$ cat config.mk
export PLATFORM = asap7
export DESIGN_NAME = kv_fpu_xwb_queue
export DESIGN_NICKNAME = d
export VERILOG_FILES = /design/src/rtl/kv_fpu_pkg.sv /design/src/rtl/kv_sync_fifo.sv /design/src/rtl/kv_fpu_xwb_queue.sv
export SDC_FILE = /design/constraint.sdc
export NUM_CORES = 1
export LEC_CHECK = 0
export BUFFER_PORTS_ARGS = -buffer_cell BUFx2_ASAP7_75t_R
export CORE_MARGIN = 2
export CORE_UTILIZATION = 35
export CORNER = TC
export CTS_BUF_LIST = BUFx4_ASAP7_75t_R
export CTS_CLUSTER_DIAMETER = 50
export CTS_CLUSTER_SIZE = 14
export DETAILED_ROUTE_END_ITERATION = 6
export PLACE_DENSITY = 0.61
export SYNTH_ARGS = -nofsm -noshare
export SYNTH_HDL_FRONTEND = slang
export SYNTH_SLANG_ARGS = --single-unit
$ cat constraint.sdc
# times in ps, capacitances in fF
create_clock -name core_clk -period 240 [get_ports core_clk]
set_clock_uncertainty 20 [all_clocks]
set_input_delay 36 -clock core_clk [delete_from_list [all_inputs] [get_ports core_clk]]
set_output_delay 36 -clock core_clk [all_outputs]
set_load 1 [all_outputs]
$ cat src/rtl/kv_fpu_pkg.sv
// Shared FPU definitions: SEW one-hot encoding, fflags field layout and the
// integer-writeback queue entry.
package kv_fpu_pkg;

  // One-hot SEW bit positions as presented on the FPU result bus.
  localparam int unsigned SEW64_BIT = 2;
  localparam int unsigned SEW32_BIT = 1;
  localparam int unsigned SEW16_BIT = 0;

  // fflags layout {NV,DZ,OF,UF,NX}.
  localparam int unsigned FFLAGS_W  = 5;
  localparam int unsigned FFLAGS_NX = 0;
  localparam int unsigned FFLAGS_UF = 1;
  localparam int unsigned FFLAGS_OF = 2;
  localparam int unsigned FFLAGS_DZ = 3;
  localparam int unsigned FFLAGS_NV = 4;

  // Entries are always carried at full 64-bit width; narrower XLEN
  // builds drop the upper half at the output.
  localparam int unsigned XWB_RD_W   = 5;
  localparam int unsigned XWB_DATA_W = 64;

  typedef struct packed {
    logic [XWB_RD_W-1:0]   rd;
    logic [XWB_DATA_W-1:0] data;
    logic [FFLAGS_W-1:0]   flags;
  } xwb_entry_t;

  function automatic logic sew_is_onehot(input logic [2:0] sew);
    return $onehot(sew);
  endfunction

endpackage

$ cat src/rtl/kv_sync_fifo.sv
// Synchronous FIFO with valid/ready on both sides and a single-cycle flush.
// Head data reads as zero while empty; storage itself is never reset.
module kv_sync_fifo #(
  parameter int unsigned Width = 8,
  parameter int unsigned Depth = 2
) (
  input  logic             clk,
  input  logic             rst_n,
  input  logic             flush,
  input  logic             in_valid,
  output logic             in_ready,
  input  logic [Width-1:0] in_data,
  output logic             out_valid,
  input  logic             out_ready,
  output logic [Width-1:0] out_data
);

  localparam int unsigned PtrW = (Depth > 1) ? $clog2(Depth) : 1;

  logic [PtrW-1:0]  wr_ptr_q, wr_ptr_d;
  logic [PtrW-1:0]  rd_ptr_q, rd_ptr_d;
  logic [PtrW:0]    count_q, count_d;
  logic [Width-1:0] mem_q [Depth];
  logic             full;
  logic             push;
  logic             pop;

  assign full      = (count_q == (PtrW+1)'(Depth));
  assign in_ready  = ~full;
  assign out_valid = (count_q != '0);
  assign push      = in_valid & in_ready & ~flush;
  assign pop       = out_valid & out_ready & ~flush;
  assign out_data  = out_valid ? mem_q[rd_ptr_q] : '0;

  // Depth is a power of two, so pointers wrap by plain overflow.
  always_comb begin
    wr_ptr_d = wr_ptr_q;
    rd_ptr_d = rd_ptr_q;
    count_d  = count_q;
    if (flush) begin
      wr_ptr_d = '0;
      rd_ptr_d = '0;
      count_d  = '0;
    end else begin
      if (push) wr_ptr_d = wr_ptr_q + PtrW'(1);
      if (pop)  rd_ptr_d = rd_ptr_q + PtrW'(1);
      unique case ({push, pop})
        2'b10:   count_d = count_q + (PtrW+1)'(1);
        2'b01:   count_d = count_q - (PtrW+1)'(1);
        default: count_d = count_q;
      endcase
    end
  end

  always_ff @(posedge clk or negedge rst_n) begin
    if (!rst_n) begin
      wr_ptr_q <= '0;
      rd_ptr_q <= '0;
      count_q  <= '0;
    end else begin
      wr_ptr_q <= wr_ptr_d;
      rd_ptr_q <= rd_ptr_d;
      count_q  <= count_d;
    end
  end

  always_ff @(posedge clk) begin
    if (push) mem_q[wr_ptr_q] <= in_data;
  end

endmodule

$ cat src/rtl/kv_fpu_xwb_queue.sv
// FP-to-integer writeback return queue: formats FPU results per SEW into
// XLEN and buffers them for the integer writeback arbiter.
module kv_fpu_xwb_queue
  import kv_fpu_pkg::*;
#(
  parameter int unsigned XLEN  = 64,
  parameter int unsigned DEPTH = 2,
  parameter int unsigned RD_W  = 5
) (
  input  logic            core_clk,
  input  logic            core_reset_n,
  input  logic            xwb_in_valid,
  output logic            xwb_in_ready,
  input  logic [RD_W-1:0] xwb_in_rd,
  input  logic [2:0]      xwb_in_sew,
  input  logic            xwb_in_raw,
  input  logic [63:0]     xwb_in_data,
  input  logic [4:0]      xwb_in_flags,
  input  logic            flush,
  output logic            iwb_valid,
  input  logic            iwb_ready,
  output logic [RD_W-1:0] iwb_rd,
  output logic [XLEN-1:0] iwb_data,
  output logic [4:0]      iwb_flags,
  output logic            xwb_sew_err,
  output logic            xwb_standby_ready
);

  xwb_entry_t in_entry;
  xwb_entry_t head;
  logic [63:0] fmt_data;
  logic        sew_bad;
  logic        push;
  logic        sew_err_q;

  assign sew_bad = ~xwb_in_raw & ~sew_is_onehot(xwb_in_sew);
  assign push    = xwb_in_valid & xwb_in_ready & ~flush;

  // Sign-extend at 64 bits; narrower XLEN takes the low slice at the output.
  always_comb begin
    fmt_data = '0;
    if (xwb_in_raw) begin
      fmt_data = xwb_in_data;
    end else if (!sew_bad) begin
      if (xwb_in_sew[SEW64_BIT]) begin
        fmt_data = xwb_in_data;
      end else if (xwb_in_sew[SEW32_BIT]) begin
        fmt_data = {{32{xwb_in_data[31]}}, xwb_in_data[31:0]};
      end else if (xwb_in_sew[SEW16_BIT]) begin
        fmt_data = {{48{xwb_in_data[15]}}, xwb_in_data[15:0]};
      end
    end
  end

  always_comb begin
    in_entry       = '0;
    in_entry.rd    = XWB_RD_W'(xwb_in_rd);
    in_entry.data  = fmt_data;
    in_entry.flags = xwb_in_flags;
  end

  kv_sync_fifo #(
    .Width ($bits(xwb_entry_t)),
    .Depth (DEPTH)
  ) u_fifo (
    .clk       (core_clk),
    .rst_n     (core_reset_n),
    .flush     (flush),
    .in_valid  (xwb_in_valid),
    .in_ready  (xwb_in_ready),
    .in_data   (in_entry),
    .out_valid (iwb_valid),
    .out_ready (iwb_ready),
    .out_data  (head)
  );

  assign iwb_rd    = RD_W'(head.rd);
  assign iwb_data  = head.data[XLEN-1:0];
  assign iwb_flags = head.flags;

  // A bad SEW still queues a zeroed entry so the writeback is not lost.
  always_ff @(posedge core_clk or negedge core_reset_n) begin
    if (!core_reset_n) begin
      sew_err_q <= 1'b0;
    end else begin
      sew_err_q <= push & sew_bad;
    end
  end

  assign xwb_sew_err       = sew_err_q;
  assign xwb_standby_ready = ~iwb_valid & ~xwb_in_valid;

  if (XLEN < 64) begin : g_trunc_chk
    sew64_on_narrow_xlen : assert property (@(posedge core_clk) disable iff (!core_reset_n)
      !(push && !xwb_in_raw && xwb_in_sew == 3'b100))
      else $error("sew64 result truncated to XLEN");
  end

endmodule

==> flow_summary.html, run 1 <==
<table>
<tr><th>Metric</th><th>Value</th></tr>
<tr><th colspan="2">Run status</th></tr>
<tr><td>Status</td><td>complete, but fails checks</td></tr>
<tr><td>Violations in the final reports</td><td>negative setup slack</td></tr>
<tr><th colspan="2">Worst setup path</th></tr>
<tr><td>Series of cell instances along the critical path</td><td>NAND2x2, BUFx12f, OA211x2, BUFx3</td></tr>
<tr><td>Reg-to-Reg Start</td><td>u_fifo.count_q[0]</td></tr>
<tr><td>Worst path arrival time</td><td>291 ps</td></tr>
<tr><td>WP depth</td><td>4</td></tr>
<tr><td>Required time at the endpoint of the critical path</td><td>184 ps</td></tr>
<tr><td>Critical path startpoint</td><td>u_fifo.count_q[1]</td></tr>
<tr><td>Critical path startpoint category</td><td>flip-flop</td></tr>
<tr><td>Reg2reg end</td><td>u_fifo.mem_q[0][61]</td></tr>
<tr><td>Destination of the critical timing path</td><td>iwb_data[50]</td></tr>
<tr><td>Cell family contributing the most delay on the critical path</td><td>flip-flops</td></tr>
<tr><td>Slowest CP cell</td><td>DFFASRHQNx1_ASAP7_75t_R</td></tr>
<tr><td>Depth of the most critical reg-to-reg path</td><td>8</td></tr>
<tr><td>Crit path capture type</td><td>primary output</td></tr>
<tr><td>Worst Path Class, Setup</td><td>flip-flop to primary output</td></tr>
<tr><td>Slack of the worst reg-to-reg path</td><td>-59 ps</td></tr>
<tr><td>Largest fanout of any net on the critical path</td><td>27</td></tr>
<tr><td>Number of buffers and inverters on the critical path</td><td>2</td></tr>
<tr><td>Stage delay of the slowest cell on the critical path</td><td>77 ps</td></tr>
<tr><th colspan="2">CTS</th></tr>
<tr><td>Clock network latency to the later pin of the worst-skew pair</td><td>82 ps</td></tr>
<tr><td>H-tree lvl count</td><td>4</td></tr>
<tr><td>Maximum root-to-sink buffer count</td><td>2</td></tr>
<tr><td>Buffer cell driving the clock tree root</td><td>BUFx4_ASAP7_75t_R</td></tr>
<tr><td>TritonCTS clock tree</td><td>built</td></tr>
<tr><td>Reg clk slew, reported paths</td><td>34 ps</td></tr>
<tr><td>Clock sinks</td><td>153</td></tr>
<tr><td>Number of clock buffers inserted by TritonCTS</td><td>17</td></tr>
<tr><th colspan="2">Routing</th></tr>
<tr><td>M2 routed wirelength after detailed routing</td><td>1330 um</td></tr>
<tr><td>Detailed Route WL</td><td>3490 um</td></tr>
<tr><td>First DRT Iteration DRCs</td><td>150</td></tr>
<tr><td>M4 Wirelength</td><td>337 um</td></tr>
<tr><td>Wire length per cell after detailed routing</td><td>2.41 um</td></tr>
<tr><td>Remaining routing DRC violations</td><td>0</td></tr>
<tr><td>Initial DRT Pass Iterations</td><td>4</td></tr>
<tr><td>Detailed-route via count</td><td>10,336</td></tr>
<tr><td>Detail Route Antenna Nets</td><td>0</td></tr>
<tr><td>Vias per inst</td><td>7.14</td></tr>
<tr><td>Detailed-routed wire length on M3</td><td>1700 um</td></tr>
<tr><th colspan="2">Synth</th></tr>
<tr><td>Avg Synthesized Cell Area</td><td>0.127 um2</td></tr>
<tr><td>Cell area after synthesis</td><td>120 um2</td></tr>
<tr><td>Synth area leaders</td><td>DFFHQNx1_ASAP7_75t_R, OA211x2_ASAP7_75t_R, OA22x2_ASAP7_75t_R, NAND2x1_ASAP7_75t_R, OA21x2_ASAP7_75t_R</td></tr>
<tr><td>#FFs+latches synth</td><td>153</td></tr>
<tr><td>Register area share after synthesis</td><td>0.377</td></tr>
<tr><td>Cell count after synthesis</td><td>942</td></tr>
<tr><td>Synth warnings</td><td>1</td></tr>
<tr><td>Synth top area share</td><td>0.361</td></tr>
<tr><td>Number of distinct library cells after synthesis</td><td>28</td></tr>
<tr><td>Area leader, netlist</td><td>DFFHQNx1_ASAP7_75t_R</td></tr>
<tr><th colspan="2">Finish</th></tr>
<tr><td>Most frequent cells in the layout</td><td>BUFx2_ASAP7_75t_R, DFFHQNx1_ASAP7_75t_R, INVx1_ASAP7_75t_R</td></tr>
<tr><td>Area Growth Syn to Fin</td><td>34.7%</td></tr>
<tr><td>Post-layout instance area</td><td>161 um2</td></tr>
<tr><td>Number of diodes added for antenna fixing</td><td>0</td></tr>
<tr><td>Count of nets after finishing</td><td>1,384</td></tr>
<tr><td>Share of cells above drive strength 1</td><td>0.572</td></tr>
<tr><td>Most common cell after layout, fill and taps aside</td><td>BUFx2_ASAP7_75t_R</td></tr>
<tr><th colspan="2">Timing</th></tr>
<tr><td>RSZ-0062 raised after global routing</td><td>yes</td></tr>
<tr><td>Final critical delay including setup and external delays</td><td>347 ps</td></tr>
<tr><td>Worst hold slack</td><td>4.62 ps</td></tr>
<tr><td>Endpoints failing setup</td><td>229</td></tr>
<tr><td>Max_slew headroom</td><td>0.677</td></tr>
<tr><td>Worst Max-Slew Pin Slew</td><td>103 ps</td></tr>
<tr><td>Slew Viols, Final</td><td>0</td></tr>
<tr><td>Final-report hold violation count</td><td>0</td></tr>
<tr><td>Setup slack after layout</td><td>-107 ps</td></tr>
<tr><td>Part of the cycle the worst path needs</td><td>1.45</td></tr>
<tr><td>Achievable Freq</td><td>2880 MHz</td></tr>
<tr><th colspan="2">Global route</th></tr>
<tr><td>Vias in the first global route</td><td>9,386</td></tr>
<tr><td>Aggregate global routing overflow</td><td>0</td></tr>
<tr><td>Maximum number of pins on one net before global-route repair</td><td>35</td></tr>
<tr><td>Global router's overall resource usage</td><td>0.0800</td></tr>
<tr><td>First-pass GRT wire length</td><td>5130 um</td></tr>
<tr><th colspan="2">Power</th></tr>
<tr><td>Leak Pwr</td><td>152 nW</td></tr>
<tr><td>Highest ir drop seen on vdd</td><td>4.30 mV</td></tr>
<tr><td>Overall power</td><td>2.65 mW</td></tr>
<tr><td>Total power density per cell area</td><td>16,400 mW/mm2</td></tr>
<tr><th colspan="2">Placed design</th></tr>
<tr><td>HPWL Detailed</td><td>2200 um</td></tr>
<tr><td>GP Congestion</td><td>0.545</td></tr>
<tr><td>Number of buffers inserted by port buffering</td><td>160</td></tr>
<tr><td>Placement-stage cell area</td><td>136 um2</td></tr>
<tr><th colspan="2">Floorplan</th></tr>
<tr><td>Core region area</td><td>333 um2</td></tr>
<tr><td>Die footprint</td><td>505 um2</td></tr>
<tr><td>Die extent in y</td><td>22.5 um</td></tr>
<tr><td>Starting utilization of the core area</td><td>0.359</td></tr>
<tr><td>Num rows</td><td>67</td></tr>
<tr><td>Number of ports placed on the die boundary</td><td>161</td></tr>
<tr><td>Die width</td><td>22.5 um</td></tr>
<tr><th colspan="2">Flow run</th></tr>
<tr><td>Total of max-cap violations</td><td>0</td></tr>
<tr><th colspan="2">Hold path</th></tr>
<tr><td>Type of the worst min-delay path</td><td>input pin to flip-flop</td></tr>
</table>
report_power, final:
group / internal, mW / total, mW / leakage [nW] / switching, mW
Sequential: 1.11 / 1.22 / 34.7 / 0.117
Clock: 0.169 / 0.507 / 4.08 / 0.338
Combinational: 0.524 / 0.917 / 113 / 0.394
Total: 1.80 / 2.65 / 152 / 0.848
Yosys cell counts:
| cell | instances |
|---|---|
| AND2x2_ASAP7_75t_R | 37 |
| AND2x4_ASAP7_75t_R | 1 |
| AND3x1_ASAP7_75t_R | 14 |
| AO211x2_ASAP7_75t_R | 1 |
| AO21x1_ASAP7_75t_R | 58 |
| AOI21x1_ASAP7_75t_R | 28 |
| AOI22x1_ASAP7_75t_R | 32 |
| BUFx12f_ASAP7_75t_R | 1 |
| BUFx2_ASAP7_75t_R | 70 |
| BUFx3_ASAP7_75t_R | 15 |
| BUFx4f_ASAP7_75t_R | 3 |
| BUFx6f_ASAP7_75t_R | 5 |
| DFFASRHQNx1_ASAP7_75t_R | 5 |
| DFFHQNx1_ASAP7_75t_R | 148 |
| INVx1_ASAP7_75t_R | 115 |
| INVx2_ASAP7_75t_R | 3 |
| NAND2x1_ASAP7_75t_R | 92 |
| NAND2x2_ASAP7_75t_R | 2 |
| NOR2x1_ASAP7_75t_R | 2 |
| NOR3x1_ASAP7_75t_R | 1 |
| OA211x2_ASAP7_75t_R | 108 |
| OA21x2_ASAP7_75t_R | 66 |
| OA22x2_ASAP7_75t_R | 64 |
| OAI21x1_ASAP7_75t_R | 1 |
| OR3x1_ASAP7_75t_R | 66 |
| OR5x1_ASAP7_75t_R | 1 |
| TIEHIx1_ASAP7_75t_R | 1 |
| XNOR2x2_ASAP7_75t_R | 2 |
worst min path at each step:
| stage | startpoint | endpoint | slack, ps | cells past startpoint |
|---|---|---|---|---|
| final | iwb_ready | u_fifo.count_q[1] | 5 | 5 |
| after floorplan | core_reset_n | u_fifo.count_q[0] | -5 | 0 |
| after global placement | core_reset_n | xwb_sew_err | 13 | 1 |
| after CTS | xwb_in_rd[1] | u_fifo.mem_q[0][70] | 0.04 | 5 |
| after global routing | xwb_in_data[9] | u_fifo.mem_q[1][14] | 0.2 | 5 |
| after detailed placement | core_reset_n | xwb_sew_err | 13 | 1 |
metrics by stage:
step	setup WS (ps)	TNS, ps	utilization	cells
after floorplan	-14.4	-1168	-	946
after global placement	-25.9	-3616	0.408	1213
after detailed placement	-28.6	-3974	0.408	1213
after CTS	-108	-13895	0.470	1430
after global routing	-121	-16677	0.483	1448
final	-107	-14913	0.483	1448
kinds of logic (layout without fill, tap and decap cells):
kind of cell / after synthesis / count (layout) / synth area share
AOI/OAI and AO/OA: 358 / 359 / 0.351
DFF: 153 / 153 / 0.377
other: 1 / 5 / 0.000366
xor gates and xnor gates: 2 / 2 / 0.00268
and+or+nand+nor: 216 / 216 / 0.160
buffers and inverters: 212 / 579 / 0.108
tightest hold or removal path, cell delays in order:
cell and delay, ps:
BUFx2_ASAP7_75t_R 15, BUFx2_ASAP7_75t_R 22, BUFx2_ASAP7_75t_R 23, AOI21x1_ASAP7_75t_R 9, OA21x2_ASAP7_75t_R 22
metal layers:
layer	vias up	share of wire	global-route usage
M1	3987	-	-
M2	5617	0.38	0.176
M3	631	0.49	0.161
M4	101	0.097	0.0265
M5	0	0.036	0.0243
M6	0	0	0
M7	-	0	0
state kept, by name (all words and copies together), names as in the netlist:
signal	flops
xwb_sew_err	1
u_fifo.wr_ptr_q	1
u_fifo.rd_ptr_q	1
u_fifo.mem_q	148
u_fifo.count_q	2
layout make-up:
class	count	area, um2
tap	134	3.91
sequential	153	45.1
inverter	118	5.25
timing repair buffer	429	40.2
fill	1645	172
clock buffer	17	1.74
clock inverter	15	2.67
multi-input combinational	577	62.0
tie	5	0.219
what timing repair did:
| item | in CTS | in global routing |
|---|---|---|
| resized for setup | 66 | 91 |
| endpoints found under the hold margin | 152 | 9 |
| endpoints found under the setup margin | 227 | 230 |
| setup buffers | 12 | 7 |
| hold buffers | 161 | 8 |
| cloned | 12 | 10 |
| pin swaps | 4 | 29 |
No activity file was read; power rests on OpenSTA's default activity.
==> inputs of run 2 (changes only) <==
--- a/config.mk
+++ b/config.mk
@@ -13,7 +13,7 @@
 export CTS_CLUSTER_DIAMETER = 50
 export CTS_CLUSTER_SIZE = 14
 export DETAILED_ROUTE_END_ITERATION = 6
-export PLACE_DENSITY = 0.61
+export PLACE_DENSITY = 0.68
 export SYNTH_ARGS = -nofsm -noshare
 export SYNTH_HDL_FRONTEND = slang
 export SYNTH_SLANG_ARGS = --single-unit
==> flow_summary.html, run 2 (synthesis results as in run 1) <==
<table>
<tr><th>Metric</th><th>Value</th></tr>
<tr><th colspan="2">Worst setup path</th></tr>
<tr><td>Worst Path Class, Setup</td><td>flip-flop to primary output</td></tr>
<tr><td>Crit path capture type</td><td>primary output</td></tr>
<tr><td>Largest fanout of any net on the critical path</td><td>6</td></tr>
<tr><td>Slowest CP cell</td><td>DFFASRHQNx1_ASAP7_75t_R</td></tr>
<tr><td>Worst path arrival time</td><td>286 ps</td></tr>
<tr><td>Required time at the endpoint of the critical path</td><td>184 ps</td></tr>
<tr><td>CP dominant cell by count</td><td>BUFx6f_ASAP7_75t_R</td></tr>
<tr><td>Stage delay of the slowest cell on the critical path</td><td>63 ps</td></tr>
<tr><td>Series of cell instances along the critical path</td><td>BUFx6f, BUFx6f, BUFx6f, NAND2x1, OA211x2, BUFx2</td></tr>
<tr><td>Critical path startpoint category</td><td>flip-flop</td></tr>
<tr><th colspan="2">Finish</th></tr>
<tr><td>Final cell count without fillers</td><td>1,460</td></tr>
<tr><td>End-of-flow core utilization</td><td>0.493</td></tr>
<tr><td>Biggest register</td><td>u_fifo.mem_q</td></tr>
<tr><td>Area Growth Syn to Fin</td><td>37.4%</td></tr>
<tr><td>Largest registers</td><td>u_fifo.mem_q (148), u_fifo.count_q (2)</td></tr>
<tr><td>Number of flip-flops in the largest register</td><td>148</td></tr>
<tr><td>Share of cells above drive strength 1</td><td>0.585</td></tr>
<tr><td>Most common cell after layout, fill and taps aside</td><td>BUFx2_ASAP7_75t_R</td></tr>
<tr><td>Most frequent cells in the layout</td><td>BUFx2_ASAP7_75t_R, DFFHQNx1_ASAP7_75t_R, INVx1_ASAP7_75t_R</td></tr>
<tr><td>Count of nets after finishing</td><td>1,396</td></tr>
<tr><td>Number of diodes added for antenna fixing</td><td>0</td></tr>
<tr><th colspan="2">Timing</th></tr>
<tr><td>RSZ-0062 raised after global routing</td><td>yes</td></tr>
<tr><td>Achievable Freq</td><td>2930 MHz</td></tr>
<tr><td>Final critical delay including setup and external delays</td><td>342 ps</td></tr>
<tr><td>Setup slack after layout</td><td>-102 ps</td></tr>
<tr><td>Part of the cycle the worst path needs</td><td>1.42</td></tr>
<tr><td>Endpoints failing setup</td><td>230</td></tr>
<tr><td>Slew Viols, Final</td><td>0</td></tr>
<tr><td>Final-report hold violation count</td><td>0</td></tr>
<tr><td>Max_slew headroom</td><td>0.735</td></tr>
<tr><td>Worst Max-Slew Pin Slew</td><td>84.9 ps</td></tr>
<tr><td>Total Neg Setup Slack</td><td>-14,549 ps</td></tr>
<tr><th colspan="2">Run status</th></tr>
<tr><td>Violations in the final reports</td><td>negative setup slack</td></tr>
<tr><td>Status</td><td>complete, but fails checks</td></tr>
<tr><th colspan="2">Routing</th></tr>
<tr><td>Detailed-route via count</td><td>10,540</td></tr>
<tr><td>First DRT Iteration DRCs</td><td>234</td></tr>
<tr><td>Wire length per cell after detailed routing</td><td>2.49 um</td></tr>
<tr><td>Remaining routing DRC violations</td><td>0</td></tr>
<tr><td>Detail Route Antenna Nets</td><td>0</td></tr>
<tr><td>Detailed Route WL</td><td>3640 um</td></tr>
<tr><td>Initial DRT Pass Iterations</td><td>4</td></tr>
<tr><td>Vias per inst</td><td>7.22</td></tr>
<tr><th colspan="2">CTS</th></tr>
<tr><td>Reg clk slew, reported paths</td><td>31 ps</td></tr>
<tr><td>TritonCTS clock tree</td><td>built</td></tr>
<tr><td>Clock sinks</td><td>153</td></tr>
<tr><td>Maximum root-to-sink buffer count</td><td>2</td></tr>
<tr><td>Buffer cell driving the clock tree root</td><td>BUFx4_ASAP7_75t_R</td></tr>
<tr><td>H-tree lvl count</td><td>4</td></tr>
<tr><td>Number of clock buffers inserted by TritonCTS</td><td>17</td></tr>
<tr><td>Clock network latency to the later pin of the worst-skew pair</td><td>79 ps</td></tr>
<tr><th colspan="2">Placed design</th></tr>
<tr><td>HPWL Detailed</td><td>2170 um</td></tr>
<tr><td>Inst Count DP</td><td>1,214</td></tr>
<tr><td>Number of buffers inserted by port buffering</td><td>160</td></tr>
<tr><td>Pre-CTS worst setup slack</td><td>-28.1 ps</td></tr>
<tr><td>GP Congestion</td><td>0.550</td></tr>
<tr><th colspan="2">Floorplan</th></tr>
<tr><td>Num rows</td><td>67</td></tr>
<tr><td>Die footprint</td><td>505 um2</td></tr>
<tr><td>Number of ports placed on the die boundary</td><td>161</td></tr>
<tr><td>Starting utilization of the core area</td><td>0.359</td></tr>
<tr><td>Die width</td><td>22.5 um</td></tr>
<tr><td>Core region area</td><td>333 um2</td></tr>
<tr><td>Die extent in y</td><td>22.5 um</td></tr>
<tr><th colspan="2">Power</th></tr>
<tr><td>Highest ir drop seen on vdd</td><td>4.54 mV</td></tr>
<tr><td>Leak Pwr</td><td>159 nW</td></tr>
<tr><td>Overall power</td><td>2.66 mW</td></tr>
<tr><td>Total power density per cell area</td><td>16,200 mW/mm2</td></tr>
<tr><th colspan="2">Global route</th></tr>
<tr><td>Vias in the first global route</td><td>9,725</td></tr>
<tr><td>First-pass GRT wire length</td><td>5390 um</td></tr>
<tr><td>Global router's overall resource usage</td><td>0.0839</td></tr>
<tr><td>Maximum number of pins on one net before global-route repair</td><td>33</td></tr>
<tr><td>Aggregate global routing overflow</td><td>0</td></tr>
<tr><th colspan="2">Flow run</th></tr>
<tr><td>Total of max-cap violations</td><td>0</td></tr>
<tr><th colspan="2">Hold path</th></tr>
<tr><td>Type of the worst min-delay path</td><td>input pin to flip-flop</td></tr>
</table>
==> run 2: changes by cell type in the layout (fill, tap and decap cells not counted), moves of 2 or more <==
cell and change:
BUFx3_ASAP7_75t_R -21, BUFx6f_ASAP7_75t_R +21, NAND2x1_ASAP7_75t_R -12, NAND2x2_ASAP7_75t_R +12
BUFx12f_ASAP7_75t_R +9, BUFx4f_ASAP7_75t_R +6, CKINVDCx5p33_ASAP7_75t_R -4, INVx2_ASAP7_75t_R +3
INVx4_ASAP7_75t_R +2, INVx5_ASAP7_75t_R +2, INVx6_ASAP7_75t_R -2
==> run 2: final cells by class <==
class | count | area [um2]
Multi-Input combinational cell | 578 | 63.0
Tie cell | 5 | 0.219
Clock buffer | 18 | 1.84
Tap cell | 134 | 3.91
Clock inverter | 14 | 1.47
Timing Repair Buffer | 440 | 43.6
Sequential cell | 153 | 45.1
Inverter | 118 | 5.26
Fill cell | 1629 | 169
==> run 2: stage by stage <==
step           hold WS, ps  cell area [um2]
3_5_place_dp          14.2              136
3_3_place_gp          13.8              136
4_1_cts            0.00537              161
6_report              6.46              164
2_1_floorplan        -5.16              121
5_1_grt              0.108              164
==> run 2: path summary, 6_finish.rpt <==
kind                                       endpoint  slack (ps)                start  cells after the start
worst max-delay path                   iwb_data[43]        -102      u_fifo.rd_ptr_q                      6
worst min-delay path            u_fifo.mem_q[0][16]           6      xwb_in_data[11]                      5
worst max register to register  u_fifo.mem_q[0][56]         -67    u_fifo.count_q[1]                      9
worst min register to register  u_fifo.mem_q[1][35]          32  u_fifo.mem_q[1][35]                      1
max in group asynchronous               xwb_sew_err         156         core_reset_n                      7
min in group asynchronous           u_fifo.rd_ptr_q          21         core_reset_n                      7
==> run 2: where the power goes <==
part	internal [mW]	switching [mW]	total [mW]	leakage, nW
Clock	0.164	0.306	0.470	3.63
Combinational	0.555	0.408	0.963	121
Sequential	1.11	0.124	1.23	34.7
Total	1.83	0.838	2.66	159
==> run 2: worst max-delay path: cells and delay by family, from the launching register on <==
kind,cells,cell delay [ps]
AO/OA/AOI/OAI,1,38
buffers and inverters,4,92
flip-flops,1,63
AND/OR/NAND/NOR,1,9
==> run 2: per-layer routing <==
metal,GRT usage,wire (um)
M5,0.0218,119
M2,0.182,1330
M7,0,0
M3,0.173,1800
M4,0.0301,392
M6,0,0
==> run 2: timing repair <==
| action | 4_1_cts | 5_1_grt |
|---|---|---|
| gates resized for setup | 149 | 56 |
| cloned | 30 | 6 |
| endpoints found under the setup margin | 226 | 231 |
| setup buffers | 20 | 10 |
| endpoints found under the hold margin | 149 | 8 |
| pin swaps | 41 | 67 |
| hold buffers | 149 | 6 |
==> inputs of run 3 (changes only) <==
--- a/config.mk
+++ b/config.mk
@@ -16,4 +16,6 @@
 export PLACE_DENSITY = 0.68
 export SYNTH_ARGS = -nofsm -noshare
 export SYNTH_HDL_FRONTEND = slang
+export SYNTH_HIERARCHICAL = 1
+export SYNTH_MINIMUM_KEEP_SIZE = 0
 export SYNTH_SLANG_ARGS = --single-unit
==> flow_summary.html, run 3 <==
<table>
<tr><th>Metric</th><th>Value</th></tr>
<tr><th colspan="2">Timing</th></tr>
<tr><td>Endpoints failing setup</td><td>227</td></tr>
<tr><td>Achievable Freq</td><td>2940 MHz</td></tr>
<tr><td>Slew Viols, Final</td><td>0</td></tr>
<tr><td>Total Neg Setup Slack</td><td>-14,367 ps</td></tr>
<tr><td>Part of the cycle the worst path needs</td><td>1.42</td></tr>
<tr><td>Setup slack after layout</td><td>-99.7 ps</td></tr>
<tr><td>Final-report hold violation count</td><td>0</td></tr>
<tr><td>Max_slew headroom</td><td>0.789</td></tr>
<tr><td>RSZ-0062 raised after global routing</td><td>yes</td></tr>
<tr><td>Worst Max-Slew Pin Slew</td><td>67.5 ps</td></tr>
<tr><td>Final critical delay including setup and external delays</td><td>340 ps</td></tr>
<tr><th colspan="2">Run status</th></tr>
<tr><td>Violations in the final reports</td><td>negative setup slack</td></tr>
<tr><td>Status</td><td>complete, but fails checks</td></tr>
<tr><th colspan="2">Finish</th></tr>
<tr><td>Number of diodes added for antenna fixing</td><td>0</td></tr>
<tr><td>Final cell count without fillers</td><td>1,402</td></tr>
<tr><td>Share of cells above drive strength 1</td><td>0.517</td></tr>
<tr><td>Count of nets after finishing</td><td>1,342</td></tr>
<tr><td>Area Growth Syn to Fin</td><td>42.0%</td></tr>
<tr><td>Largest registers</td><td>u_fifo/mem_q (148), u_fifo/count_q (2)</td></tr>
<tr><td>Most frequent cells in the layout</td><td>BUFx2_ASAP7_75t_R, DFFHQNx1_ASAP7_75t_R, AO21x1_ASAP7_75t_R</td></tr>
<tr><td>Biggest register</td><td>u_fifo/mem_q</td></tr>
<tr><td>Number of flip-flops in the largest register</td><td>148</td></tr>
<tr><td>Most common cell after layout, fill and taps aside</td><td>BUFx2_ASAP7_75t_R</td></tr>
<tr><td>Post-layout instance area</td><td>158 um2</td></tr>
<tr><th colspan="2">Synth</th></tr>
<tr><td>Most used standard cell by instance count after synthesis</td><td>DFFHQNx1_ASAP7_75t_R</td></tr>
<tr><td>Synth top area share</td><td>0.387</td></tr>
<tr><td>Register area share after synthesis</td><td>0.404</td></tr>
<tr><td>Top post-synthesis cells by count</td><td>DFFHQNx1_ASAP7_75t_R, AO21x1_ASAP7_75t_R, INVx1_ASAP7_75t_R, AND3x1_ASAP7_75t_R, NAND2x1_ASAP7_75t_R</td></tr>
<tr><td>Cell area after synthesis</td><td>111 um2</td></tr>
<tr><td>Cell count after synthesis</td><td>868</td></tr>
<tr><td>Synth warnings</td><td>33</td></tr>
<tr><td>#FFs+latches synth</td><td>153</td></tr>
<tr><td>Number of distinct library cells after synthesis</td><td>28</td></tr>
<tr><td>Most instantiated flip-flop cell in the synthesis netlist</td><td>DFFHQNx1_ASAP7_75t_R</td></tr>
<tr><td>Avg Synthesized Cell Area</td><td>0.128 um2</td></tr>
<tr><td>Fraction of synthesis flops using an asynchronous set or reset pin</td><td>0.0327</td></tr>
<tr><td>Synth area leaders</td><td>DFFHQNx1_ASAP7_75t_R, AO21x1_ASAP7_75t_R, AOI21x1_ASAP7_75t_R, OA211x2_ASAP7_75t_R, AND3x1_ASAP7_75t_R</td></tr>
<tr><td>Area leader, netlist</td><td>DFFHQNx1_ASAP7_75t_R</td></tr>
<tr><th colspan="2">Power</th></tr>
<tr><td>P_int</td><td>1.70 mW</td></tr>
<tr><td>Leak Pwr</td><td>163 nW</td></tr>
<tr><td>Power share of the combinational group</td><td>0.333</td></tr>
<tr><td>Total power density per cell area</td><td>15,900 mW/mm2</td></tr>
<tr><td>Clock network fraction of total power</td><td>0.205</td></tr>
<tr><td>Switching power summed over all nets</td><td>0.811 mW</td></tr>
<tr><td>Highest ir drop seen on vdd</td><td>3.83 mV</td></tr>
<tr><td>Sequential group share of total power</td><td>0.462</td></tr>
<tr><td>Overall power</td><td>2.51 mW</td></tr>
<tr><td>Net switching fraction of the power</td><td>0.323</td></tr>
<tr><th colspan="2">Worst setup path</th></tr>
<tr><td>Slack of the worst reg-to-reg path</td><td>-59 ps</td></tr>
<tr><td>Slowest CP cell</td><td>DFFASRHQNx1_ASAP7_75t_R</td></tr>
<tr><td>Largest fanout of any net on the critical path</td><td>15</td></tr>
<tr><td>Required time at the endpoint of the critical path</td><td>184 ps</td></tr>
<tr><td>Worst Path Class, Setup</td><td>flip-flop to primary output</td></tr>
<tr><td>Reg-to-Reg Start</td><td>u_fifo/count_q[1]</td></tr>
<tr><td>Stage delay of the slowest cell on the critical path</td><td>69 ps</td></tr>
<tr><td>Critical path startpoint</td><td>u_fifo/rd_ptr_q</td></tr>
<tr><td>Worst path arrival time</td><td>284 ps</td></tr>
<tr><td>Series of cell instances along the critical path</td><td>BUFx6f, BUFx12f, NAND2x1, OA211x2, BUFx3</td></tr>
<tr><td>Reg2reg end</td><td>u_fifo/mem_q[0][51]</td></tr>
<tr><td>Critical path startpoint category</td><td>flip-flop</td></tr>
<tr><td>Crit path capture type</td><td>primary output</td></tr>
<tr><td>Destination of the critical timing path</td><td>iwb_data[49]</td></tr>
<tr><td>Depth of the most critical reg-to-reg path</td><td>7</td></tr>
<tr><th colspan="2">Routing</th></tr>
<tr><td>Wire length per cell after detailed routing</td><td>2.28 um</td></tr>
<tr><td>Detailed Route WL</td><td>3200 um</td></tr>
<tr><td>First DRT Iteration DRCs</td><td>157</td></tr>
<tr><td>Initial DRT Pass Iterations</td><td>4</td></tr>
<tr><td>Remaining routing DRC violations</td><td>0</td></tr>
<tr><td>Vias per inst</td><td>6.78</td></tr>
<tr><td>Detail Route Antenna Nets</td><td>0</td></tr>
<tr><td>Detailed-route via count</td><td>9,507</td></tr>
<tr><th colspan="2">Global route</th></tr>
<tr><td>Vias in the first global route</td><td>8,888</td></tr>
<tr><td>First-pass GRT wire length</td><td>4900 um</td></tr>
<tr><td>Global router's overall resource usage</td><td>0.0796</td></tr>
<tr><td>Maximum number of pins on one net before global-route repair</td><td>43</td></tr>
<tr><td>Aggregate global routing overflow</td><td>0</td></tr>
<tr><th colspan="2">CTS</th></tr>
<tr><td>Number of clock buffers inserted by TritonCTS</td><td>17</td></tr>
<tr><td>Maximum root-to-sink buffer count</td><td>2</td></tr>
<tr><td>Clock sinks</td><td>153</td></tr>
<tr><td>Clock network latency to the later pin of the worst-skew pair</td><td>78 ps</td></tr>
<tr><td>H-tree lvl count</td><td>4</td></tr>
<tr><td>TritonCTS clock tree</td><td>built</td></tr>
<tr><td>Reg clk slew, reported paths</td><td>32 ps</td></tr>
<tr><td>Buffer cell driving the clock tree root</td><td>BUFx4_ASAP7_75t_R</td></tr>
<tr><th colspan="2">Placed design</th></tr>
<tr><td>Inst Count DP</td><td>1,142</td></tr>
<tr><td>Number of buffers inserted by port buffering</td><td>160</td></tr>
<tr><td>Placement-stage cell area</td><td>127 um2</td></tr>
<tr><td>GP Congestion</td><td>0.556</td></tr>
<tr><td>Pre-CTS worst setup slack</td><td>-28.8 ps</td></tr>
<tr><td>HPWL Detailed</td><td>1990 um</td></tr>
<tr><th colspan="2">Floorplan</th></tr>
<tr><td>Core region area</td><td>312 um2</td></tr>
<tr><td>Die extent in y</td><td>21.8 um</td></tr>
<tr><td>Die footprint</td><td>477 um2</td></tr>
<tr><td>Num rows</td><td>65</td></tr>
<tr><td>Starting utilization of the core area</td><td>0.358</td></tr>
<tr><td>Number of ports placed on the die boundary</td><td>161</td></tr>
<tr><td>Die width</td><td>21.8 um</td></tr>
<tr><th colspan="2">Flow run</th></tr>
<tr><td>Total of max-cap violations</td><td>0</td></tr>
<tr><th colspan="2">Hold path</th></tr>
<tr><td>Type of the worst min-delay path</td><td>input pin to flip-flop</td></tr>
</table>
-- run 3: cell families after synthesis --
logic type,Yosys count,share of synthesized area
AO/OA/AOI/OAI,355,0.326
other,2,0.000785
flip-flops,153,0.404
XOR/XNOR,2,0.00288
buffers and inverters,169,0.111
AND/OR/NAND/NOR,187,0.155
-- run 3: metal layers --
layer | global-route usage | up-vias | wire [um]
M7 | 0 | - | 0
M3 | 0.161 | 569 | 1560
M5 | 0.0173 | 0 | 79
M4 | 0.0262 | 93 | 294
M2 | 0.181 | 5108 | 1260
M6 | 0 | 0 | 0
M1 | - | 3737 | -
-- run 3: layout make-up --
type	instances	area, um2
flip-flops and latches	153	45.1
multi-input cells	546	54.6
repair buffers	453	46.3
tie cells	5	0.219
fillers	1536	154
well taps	130	3.79
clock inverters	15	2.89
inverters	83	3.72
clock buffers	17	1.74
-- run 3: worst max-delay path: cells and delay by family, from the launching register on --
kind / cells / cell delay [ps]
AO/OA/AOI/OAI: 1 / 38
flip-flops: 1 / 69
AND/OR/NAND/NOR: 1 / 10
buffers and inverters: 3 / 78
-- run 3: power by group through the flow --
stage	Clock (mW)	Combinational [mW]	Sequential [mW]
global route	0.543	0.880	1.17
global placement	0	0.691	1.19
finish	0.514	0.836	1.16
detailed placement	0	0.693	1.19
floorplan	0	0.556	1.18
CTS	0.518	0.812	1.16
-- run 3: metrics by stage --
| stage | util | hold slack [ps] |
|---|---|---|
| global placement | 0.406 | 13.2 |
| finish | 0.508 | 6.22 |
| floorplan | - | -5.16 |
| detailed placement | 0.406 | 13.5 |
| global route | 0.508 | -0.283 |
| CTS | 0.496 | 0.513 |
-- run 3: how the worst min path moves through the flow --
stage | from | end | cells after the start
after floorplan | core_reset_n | u_fifo/count_q[0] | 0
after global placement | core_reset_n | xwb_sew_err | 1
after detailed placement | core_reset_n | xwb_sew_err | 1
after CTS | xwb_in_flags[2] | u_fifo/mem_q[0][2] | 5
after global routing | xwb_in_flags[2] | u_fifo/mem_q[0][2] | 5
final | xwb_in_flags[2] | u_fifo/mem_q[0][2] | 5
-- run 3: what timing repair did --
action	4_1_cts	5_1_grt
pin swaps	69	34
setup buffers	23	11
gates cloned	28	7
hold buffers	169	0
gates resized for setup	138	86
setup endpoints to repair	226	229
hold endpoints to repair	157	0
